--- src/rtl/crc5_pkg.sv ---
// crc5_pkg: shared USB CRC5 constants, polynomial step and checker state type
package crc5_pkg;
  localparam logic [4:0] CRC5_INIT = 5'b11111;
  localparam logic [4:0] CRC5_RESIDUAL = 5'b01100;
  typedef enum logic [1:0] {IDLE, DATA, CRC, DONE} crc5_state_t;
  function automatic logic [4:0] crc5_next(input logic [4:0] r, input logic b);
    return {r[3], r[2], r[1] ^ r[4] ^ b, r[0], r[4] ^ b};
  endfunction
endpackage

--- src/rtl/crc5_check_if.sv ---
// crc5_check_if: token-body bit stream in, check result out; err_cnt present when CRC5_ERR_CNT_EN is defined
interface crc5_check_if #(parameter int DATA_BITS = 11);
  logic chk_start;
  logic s_in;
  logic s_valid;
  logic chk_abort;
  logic chk_ready;
  logic chk_done;
  logic crc_ok;
  logic [DATA_BITS-1:0] payload;
  logic [4:0] crc_rx;
`ifdef CRC5_ERR_CNT_EN
  logic [7:0] err_cnt;
  modport master (output chk_start, s_in, s_valid, chk_abort,
                  input chk_ready, chk_done, crc_ok, payload, crc_rx, err_cnt);
  modport slave (input chk_start, s_in, s_valid, chk_abort,
                 output chk_ready, chk_done, crc_ok, payload, crc_rx, err_cnt);
`else
  modport master (output chk_start, s_in, s_valid, chk_abort,
                  input chk_ready, chk_done, crc_ok, payload, crc_rx);
  modport slave (input chk_start, s_in, s_valid, chk_abort,
                 output chk_ready, chk_done, crc_ok, payload, crc_rx);
`endif
endinterface

--- src/rtl/crc5_lfsr.sv ---
// crc5_lfsr: 5-bit USB CRC5 register with init load and per-bit shift enable
module crc5_lfsr
  import crc5_pkg::*;
#(
  parameter logic [4:0] INIT = CRC5_INIT
) (
  input  logic       clk,
  input  logic       rst,
  input  logic       load,
  input  logic       shift,
  input  logic       b,
  output logic [4:0] r
);
  // Reload on a new check, otherwise advance one bit per enabled cycle
  always_ff @(posedge clk or posedge rst)
    if (rst) r <= INIT;
    else if (load) r <= INIT;
    else if (shift) r <= crc5_next(r, b);
endmodule

--- src/rtl/crc5_check.sv ---
// crc5_check: USB token CRC5 receive checker; CRC5_ERR_CNT_EN adds a saturating bad-CRC counter
module crc5_check
  import crc5_pkg::*;
#(
  parameter int DATA_BITS = 11,
  parameter logic [4:0] CRC_INIT = CRC5_INIT,
  parameter logic [4:0] CRC_RESIDUAL = CRC5_RESIDUAL
) (
  input logic clk,
  input logic rst,
  crc5_check_if.slave bus
);
  localparam logic [3:0] LAST = 4'(DATA_BITS - 1);
  if (DATA_BITS < 2 || DATA_BITS > 15) begin : g_bad_width
    $error("crc5_check: DATA_BITS must be 2..15 so the 4-bit counter never wraps");
  end
  crc5_state_t state, state_nx;
  logic [3:0] cnt;
  logic [4:0] lfsr;
  logic [DATA_BITS-1:0] payload;
  logic [4:0] crc_rx;
  logic crc_ok, chk_ready, chk_done;
  logic start, abort, acc, last_data, last_crc;
  assign start = state == IDLE && bus.chk_start;
  assign abort = state != IDLE && bus.chk_abort;
  assign acc = bus.s_valid && !abort;
  assign last_data = state == DATA && acc && cnt == LAST;
  assign last_crc = state == CRC && acc && cnt == 4'd4;
  crc5_lfsr #(.INIT(CRC_INIT)) u_lfsr (
    .clk(clk),
    .rst(rst),
    .load(start),
    .shift(acc && (state == DATA || state == CRC)),
    .b(bus.s_in),
    .r(lfsr)
  );
  // State register
  always_ff @(posedge clk or posedge rst)
    if (rst) state <= IDLE;
    else state <= state_nx;
  // Next state and status; abort wins over a coincident final bit
  always_comb begin
    state_nx = abort ? IDLE : start ? DATA : last_data ? CRC : last_crc ? DONE : state == DONE ? IDLE : state;
    chk_ready = state == IDLE;
    chk_done = state == DONE && !bus.chk_abort;
  end
  // Capture payload/CRC bits and judge the residual as the final bit lands so crc_ok is valid with chk_done
  always_ff @(posedge clk or posedge rst)
    if (rst) begin
      cnt <= '0;
      payload <= '0;
      crc_rx <= '0;
      crc_ok <= 1'b0;
    end else begin
      if (start) begin
        cnt <= '0;
        payload <= '0;
        crc_rx <= '0;
      end else if (state == DATA && acc) begin
        payload <= {bus.s_in, payload[DATA_BITS-1:1]};
        cnt <= last_data ? 4'd0 : cnt + 4'd1;
      end else if (state == CRC && acc) begin
        crc_rx <= {crc_rx[3:0], bus.s_in};
        cnt <= cnt + 4'd1;
      end
      crc_ok <= abort ? 1'b0 : last_crc ? crc5_next(lfsr, bus.s_in) == CRC_RESIDUAL : crc_ok;
    end
  assign bus.chk_ready = chk_ready;
  assign bus.chk_done = chk_done;
  assign bus.crc_ok = crc_ok;
  assign bus.payload = payload;
  assign bus.crc_rx = crc_rx;
`ifdef CRC5_ERR_CNT_EN
  logic [7:0] err_cnt;
  // Count completed checks with a bad residual, saturating; aborted checks never reach chk_done
  always_ff @(posedge clk or posedge rst)
    if (rst) err_cnt <= '0;
    else if (chk_done && lfsr != CRC_RESIDUAL && err_cnt != 8'hFF) err_cnt <= err_cnt + 8'd1;
  assign bus.err_cnt = err_cnt;
`endif
endmodule
--- src/flat_wrapper.sv ---
// flat-port wrapper written by rule: the top's interface ports become plain ports
module crc5_check_flat import crc5_pkg::*;
#(
  parameter int DATA_BITS = 11,
  parameter logic [4:0] CRC_INIT = CRC5_INIT,
  parameter logic [4:0] CRC_RESIDUAL = CRC5_RESIDUAL
)
  (clk, rst, bus_chk_start, bus_s_in, bus_s_valid, bus_chk_abort, bus_chk_ready, bus_chk_done, bus_crc_ok, bus_payload, bus_crc_rx);
  crc5_check_if #(.DATA_BITS(DATA_BITS)) bus_i ();
  input logic clk;
  input logic rst;
  input wire logic [$bits(bus_i.chk_start)-1:0] bus_chk_start;
  input wire logic [$bits(bus_i.s_in)-1:0] bus_s_in;
  input wire logic [$bits(bus_i.s_valid)-1:0] bus_s_valid;
  input wire logic [$bits(bus_i.chk_abort)-1:0] bus_chk_abort;
  output wire logic [$bits(bus_i.chk_ready)-1:0] bus_chk_ready;
  output wire logic [$bits(bus_i.chk_done)-1:0] bus_chk_done;
  output wire logic [$bits(bus_i.crc_ok)-1:0] bus_crc_ok;
  output wire logic [$bits(bus_i.payload)-1:0] bus_payload;
  output wire logic [$bits(bus_i.crc_rx)-1:0] bus_crc_rx;
  assign bus_i.chk_start = bus_chk_start;
  assign bus_i.s_in = bus_s_in;
  assign bus_i.s_valid = bus_s_valid;
  assign bus_i.chk_abort = bus_chk_abort;
  assign bus_chk_ready = bus_i.chk_ready;
  assign bus_chk_done = bus_i.chk_done;
  assign bus_crc_ok = bus_i.crc_ok;
  assign bus_payload = bus_i.payload;
  assign bus_crc_rx = bus_i.crc_rx;
  crc5_check #(.DATA_BITS(DATA_BITS), .CRC_INIT(CRC_INIT), .CRC_RESIDUAL(CRC_RESIDUAL)) u_core (.clk(clk), .rst(rst), .bus(bus_i));
endmodule
--- config.mk ---
export PLATFORM = ihp-sg13g2
export DESIGN_NAME = crc5_check_flat
export DESIGN_NICKNAME = d
export VERILOG_FILES = /design/src/rtl/crc5_pkg.sv /design/src/rtl/crc5_check_if.sv /design/src/rtl/crc5_lfsr.sv /design/src/rtl/crc5_check.sv /design/src/flat_wrapper.sv
export SDC_FILE = /design/constraint.sdc
export NUM_CORES = 1
export LEC_CHECK = 0
export ABC_AREA = 1
export ABC_CLOCK_PERIOD_IN_PS = 1200
export BUFFER_PORTS_ARGS = -buffer_cell sg13g2_buf_2
export CORE_ASPECT_RATIO = 0.8
export CORE_MARGIN = 20
export CORE_UTILIZATION = 40
export CTS_BUF_LIST = sg13g2_buf_16
export DETAILED_ROUTE_END_ITERATION = 10
export GPL_TIMING_DRIVEN = 0
export HOLD_SLACK_MARGIN = 0.02
export SKIP_CTS_REPAIR_TIMING = 1
export SYNTH_ARGS = -nofsm -noshare
export SYNTH_HDL_FRONTEND = slang
export SYNTH_SLANG_ARGS = --single-unit
--- constraint.sdc ---
create_clock -name clk -period 1.2 [get_ports clk]
set_clock_uncertainty 0.2 [all_clocks]
set_input_delay 0.06 -clock clk [delete_from_list [all_inputs] [get_ports clk]]
set_output_delay 0.06 -clock clk [all_outputs]
set_load 0.1 [all_outputs]
==> After elaboration in Yosys (flattened, before gate mapping) <==
Cells that the tools add are included.
{ "totals": {"ff_bits": 28, "wordCells": 56, "output_inout_bits": 19, "input_bits": 6} }
{ "op_classes": {"eq_ne": 7, "bitwise_logic": 3, "n_mux": 18, "add_sub_neg": 1, "reduce_logical": 21} }
{ "op_table": {"columns": ["cell", "count"], "rows": [
  ["$mux W5", 5],
  ["$mux W11", 2],
  ["$mux W4", 4],
  ["$mux W2", 5],
  ["$reduce_bool A2 Y1", 5],
  ["$logic_and A1 B1 Y1", 9],
  ["$eq A5 B4 Y1 const B", 1],
  ["$reduce_bool A5 Y1", 1],
  ["$add A4 B1 Y4 const B", 1],
  ["$eq A2 B2 Y1 const B", 2],
  ["$eq A4 B3 Y1 const B", 1],
  ["$eq A4 B4 Y1 const B", 1],
  ["$reduce_bool A3 Y1", 1],
  ["$xor A1 B1 Y1", 3],
  ["$eq A2 B1 Y1 const B", 1],
  ["$logic_not A1 Y1", 2],
  ["$logic_not A2 Y1", 1],
  ["$mux W1", 2],
  ["$ne A2 B1 Y1 const B", 1],
  ["$reduce_and A2 Y1", 1],
  ["$logic_or A1 B1 Y1", 1]
]} }

==> Logic depth before layout (Yosys ltp) <==
{ "logic_depth": {"depth_word": 10, "ltp_mapped": 8, "depth_no_buf": 8} }

==> Cells and area by module <==
Synthesis repeated with hierarchy kept, for this count alone.
{ "unflattened": {"hier_cells": 157, "hier_area_um2": 2462.1} }
{ "by_module_without_submodules": {"columns": ["mod", "n_inst", "cells_per_inst", "seq_area_each_um2", "area_per_inst_um2"], "rows": [
  ["crc5_check", 1, 126, 1126.7, 2001.3],
  ["crc5_lfsr", 1, 31, 244.9, 460.9]
]} }

==> Worst setup path after synthesis <==
No wires, ideal clock.
{ "synth_timing": {"path_type": "register -> register", "startpoint": "register u_core.state[0]", "endpoint": "register u_core.cnt[2]", "setup_ns": 0.126, "setup_slack_ns": -0.217, "path_buffers": 1, "t_required_ns": 0.874, "period_less_slack_ns": 1.417, "path_stages_with_launch": 9, "t_arrival_ns": 1.090, "cell_sequence": "dfrbpq_1 > nor2_2 > nand2_2 > inv_2 > nor2_2 > nand2_2 > buf_8 > nand3_1 > o21ai_1"} }
{ "synth_between": {"elab_cells_between_ends": 15, "classes_between": "2 x eq/ne; 3 x mux; 10 x reduce/logical"} }
{ "synth_lines": {"columns": ["element", "line", "source"], "rows": [
  ["start, declared", "crc5_check.sv:17", "crc5_state_t state, state_nx;"],
  ["start signal, assigned", "crc5_check.sv:40", "else state <= state_nx;"],
  ["$logic_not A2 Y1 (*)", null, null],
  ["named net bus_chk_ready", "flat_wrapper.sv:16", "output wire logic [$bits(bus_i.chk_ready)-1:0] bus_chk_ready;"],
  ["$logic_and A1 B1 Y1 (*)", "crc5_check.sv:24", "assign start = state == IDLE && bus.chk_start;"],
  ["$reduce_bool A3 Y1 (no line) / $mux W4 (equally long branches)", null, null],
  ["end signal, assigned", "crc5_check.sv:61", "cnt <= last_data ? 4'd0 : cnt + 4'd1;"],
  ["end signal, assigned", "crc5_check.sv:64", "cnt <= cnt + 4'd1;"],
  ["end, declared", "crc5_check.sv:18", "logic [3:0] cnt;"]
]} }
Mark *: on every way through the listed nets, which the timed path passes. The rest lies on a longest branch.
A chain may end at the register's enable or synchronous reset.

==> Worst setup path in the final report <==
{ "layout_timing": {"startpoint": "register u_core.state[0]", "endpoint": "register u_core.u_lfsr.r[1]"} }
{ "layout_between": {"elab_chain_cells": 6, "elab_cells_between_ends": 12, "classes_between": "2 x eq/ne; 1 x mux; 9 x reduce/logical"} }
{ "layout_lines": {"columns": ["element", "line", "source"], "rows": [
  ["$reduce_bool A2 Y1", "crc5_check.sv:25", "assign abort = state != IDLE && bus.chk_abort;"],
  ["$logic_and A1 B1 Y1", "crc5_check.sv:25", null],
  ["$logic_not A1 Y1", "crc5_check.sv:26", "assign acc = bus.s_valid && !abort;"],
  ["$logic_and A1 B1 Y1", "crc5_check.sv:26", null],
  ["$logic_and A1 B1 Y1", "crc5_check.sv:33", ".shift(acc && (state == DATA || state == CRC)),"],
  ["$reduce_bool A2 Y1 (no line)", null, null],
  ["end signal, assigned", "crc5_lfsr.sv:18", "else if (shift) r <= crc5_next(r, b);"],
  ["end, declared", "crc5_lfsr.sv:12", "output logic [4:0] r"]
]} }
Several ways; a longest one is shown, not always the timed one.

==> flow_metrics.tcl <==
set metrics [dict create \
    wl_per_cell_um 21.9 \
    p_sw_uw 891 \
    gp_congestion 0.466 \
    grt_pass1_wl_um 6970 \
    place_ws_ps -378 \
    rsz0062_at_grt "yes" \
    place_inst 181 \
    slowest_stage "dfrbpq_2" \
    cts_root_buf "buf_16" \
    drc 0 \
    yosys_most_used_dff "dfrbpq_1" \
    clock_path_buffers 2 \
    antenna_left 0 \
    nNetsFinal 209 \
    critPathCaptureType "register" \
    hold_class "in2reg" \
    hold_viol 1 \
    violations "hold timing" \
    synth.cell_area_um2 2390 \
    cp-startpoint "u_core.state[0]" \
    power_mw 3.37 \
    layout.cells.non_filler 203 \
    clk_pin_slew_ps 20 \
    cp_slowest_stage_delay_ps 200 \
    period_minus_slack_ps 1180 \
    io_buffers 24 \
    synth_most_common_cell "dfrbpq_1" \
    tightest_slew_ps 243 \
    yosys_register_bits 28 \
    coreArea_um2 5520 \
    fmax_mhz 845 \
    synth_common_cells "dfrbpq_1 (28), inv_1 (25), nand2_1 (24), o21ai_1 (24), nand3_1 (14)" \
    antenna_found_initial 0 \
    yosysWarnings 1 \
    status "finished with violations" \
    grtUsagemetal3_pct 6.97 \
    seqPwrFrac_pct 47.9 \
    period_share_pct 98.6 \
    syn_area_per_cell_um2 15.9 \
    reg2regPathDepth 9 \
    worst_ep_required_time_ps 1010 \
    p_leak_nw 175 \
    setup_viol 0 \
    ys_types 20 \
    metal4_usage_pct 0 \
    drv_slew 0 \
    place_hpwl_um 3310 \
    cp_max_fo 8 \
    row_count 17 \
    yosys-top-cells-area "dfrbpq_1 (57%), o21ai_1 (9.1%), nand2_1 (7.3%)" \
    utilization_pct 56.0 \
    tns_ps 0 \
    path_depth 9 \
    grt-busiest-layer "Metal2" \
    dr.pass1.iters 4 \
    use_metal2_pct 11.9 \
    clock_latency_ps 140 \
    drive_gt1_share_pct 24.6 \
    wl_um 4450 \
    cts_buffers 5 \
    start_util_pct 43.2 \
    combinationalPowerShare_pct 25.9 \
    ir_drop_mv 6.45 \
    io_pins 25 \
    antenna_cells 0 \
    cp_num_buf_inv 3 \
    grt_pass1_vias 1137 \
    synth_top_area_cell "dfrbpq_1" \
    arrival_ps 990 \
    grt_overflow 0 \
    critical_path.endpoint "u_core.u_lfsr.r[1]" \
    taps 0 \
    clkPwrFrac_pct 26.2 \
    final_area_um2 3090 \
    cts.sinks 28 \
    relSlewSlack_pct 90.3 \
    synthCells 150 \
    grt_usage_pct 4.57 \
    critPathKind "reg2reg" \
    cp_top_family "simple AND/OR/NAND/NOR gates" \
    grt_max_degree 9 \
    r2r_end "u_core.u_lfsr.r[1]" \
    worst_r2r_startpoint "u_core.state[0]" \
    synth_nets 156 \
    area_delta_synth_final_pct 29.7 \
    vias 1134 \
    drtIter0Drc 65 \
    place_area_um2 2660 \
    cts_max_level 2 \
    cts_tree "built" \
    worst_hold_slack_ps -2.79 \
    swShare_pct 26.5 \
    cp-start-kind "register" \
    cap_viol_max_count 0 \
    ys_seq_area_share_pct 57.5 \
    die_h_um 109 \
    powerDensity_nw_per_um2 1090 \
    die_w_um 126 \
    p_int_mw 2.47 \
    viasPerCell 5.59 \
    ff2ff_setup_slack_ps 20 \
    path_cells "nand3_1, nor2b_2, nor2_2, buf_8, nand2_2, buf_8, buf_16, nand3_1, o21ai_1" \
    layout_setup_ws_ps 16.5 \
    drv_fanout 0 \
    dieArea_um2 13800 \
    synth_top_area_share_pct 57.5 \
]
tightest hold or removal path: stages:
cell and delay (ps):
buf_2 70, nor2b_1 80, nand2_1 40, o21ai_1 50
per-layer routing:
layer / share of wire [%] / wire length [µm] / up-vias
Metal3: 43 / 1910 / 23
Metal4: 1.7 / 76 / 0
Metal1: - / - / 606
Metal5: 0 / 0 / -
Metal2: 55 / 2460 / 505
logic make-up after synthesis:
kind of cell | count (synthesis) | share of synthesized area (%)
flip-flops | 28 | 57.5
AO/OA/AOI/OAI | 28 | 10.6
multiplexers | 1 | 0.760
buffers and inverters | 31 | 8.75
XOR/XNOR | 2 | 1.22
AND/OR/NAND/NOR | 60 | 21.1
sequential cells by signal, indices dropped and copies added, names as in the netlist:
name	flops
u_core.bus.payload	11
u_core.bus.crc_rx	5
u_core.state	2
u_core.bus.crc_ok	1
u_core.cnt	4
u_core.u_lfsr.r	5
final cells by class:
cell class / instances / area [µm²]
fillers: 293 / 2430
flip-flops and latches: 28 / 1380
multi-input cells: 91 / 816
repair buffers: 46 / 452
clock buffers: 5 / 227
inverters: 28 / 165
plain buffers: 3 / 47.2
clock inverters: 2 / 10.9
worst min-delay path by stage:
stage | from | end | slack [ps] | cells past startpoint
final | bus_s_in | u_core.bus.payload[10] | -3 | 4
after detailed placement | u_core.u_lfsr.r[3] | u_core.u_lfsr.r[4] | 90 | 2
after global routing | bus_s_in | u_core.bus.payload[10] | 20 | 4
after floorplan | bus_s_in | u_core.bus.payload[10] | 30 | 3
after CTS | bus_s_in | u_core.bus.payload[10] | -10 | 4
after global placement | u_core.bus.payload[0] | u_core.bus.payload[0] | 80 | 2
placed cells by master (no fill, tap or decap), drive strengths merged:
cell type    synthesis  final
xnor2                2      2
dfrbpq              28     28
nand3               14     14
o21ai               24     24
nor2b                4      4
inv                 28     30
nand3b               2      2
buf                  3     53
a21oi                4      4
nand4                2      2
nand2               26     26
nor2                12     12
mux2                 1      1
dlygate4sd3          0      1
power groups by stage:
stage / Clock, mW / Sequential, mW / Combinational [mW]
2_1_floorplan: 0 / 1.75 / 0.411
3_3_place_gp: 0 / 1.62 / 0.677
3_5_place_dp: 0 / 1.63 / 0.709
4_1_cts: 0.893 / 1.62 / 0.715
5_1_grt: 0.921 / 1.63 / 0.945
6_report: 0.880 / 1.61 / 0.873
Power figures use the tool's default switching activity.
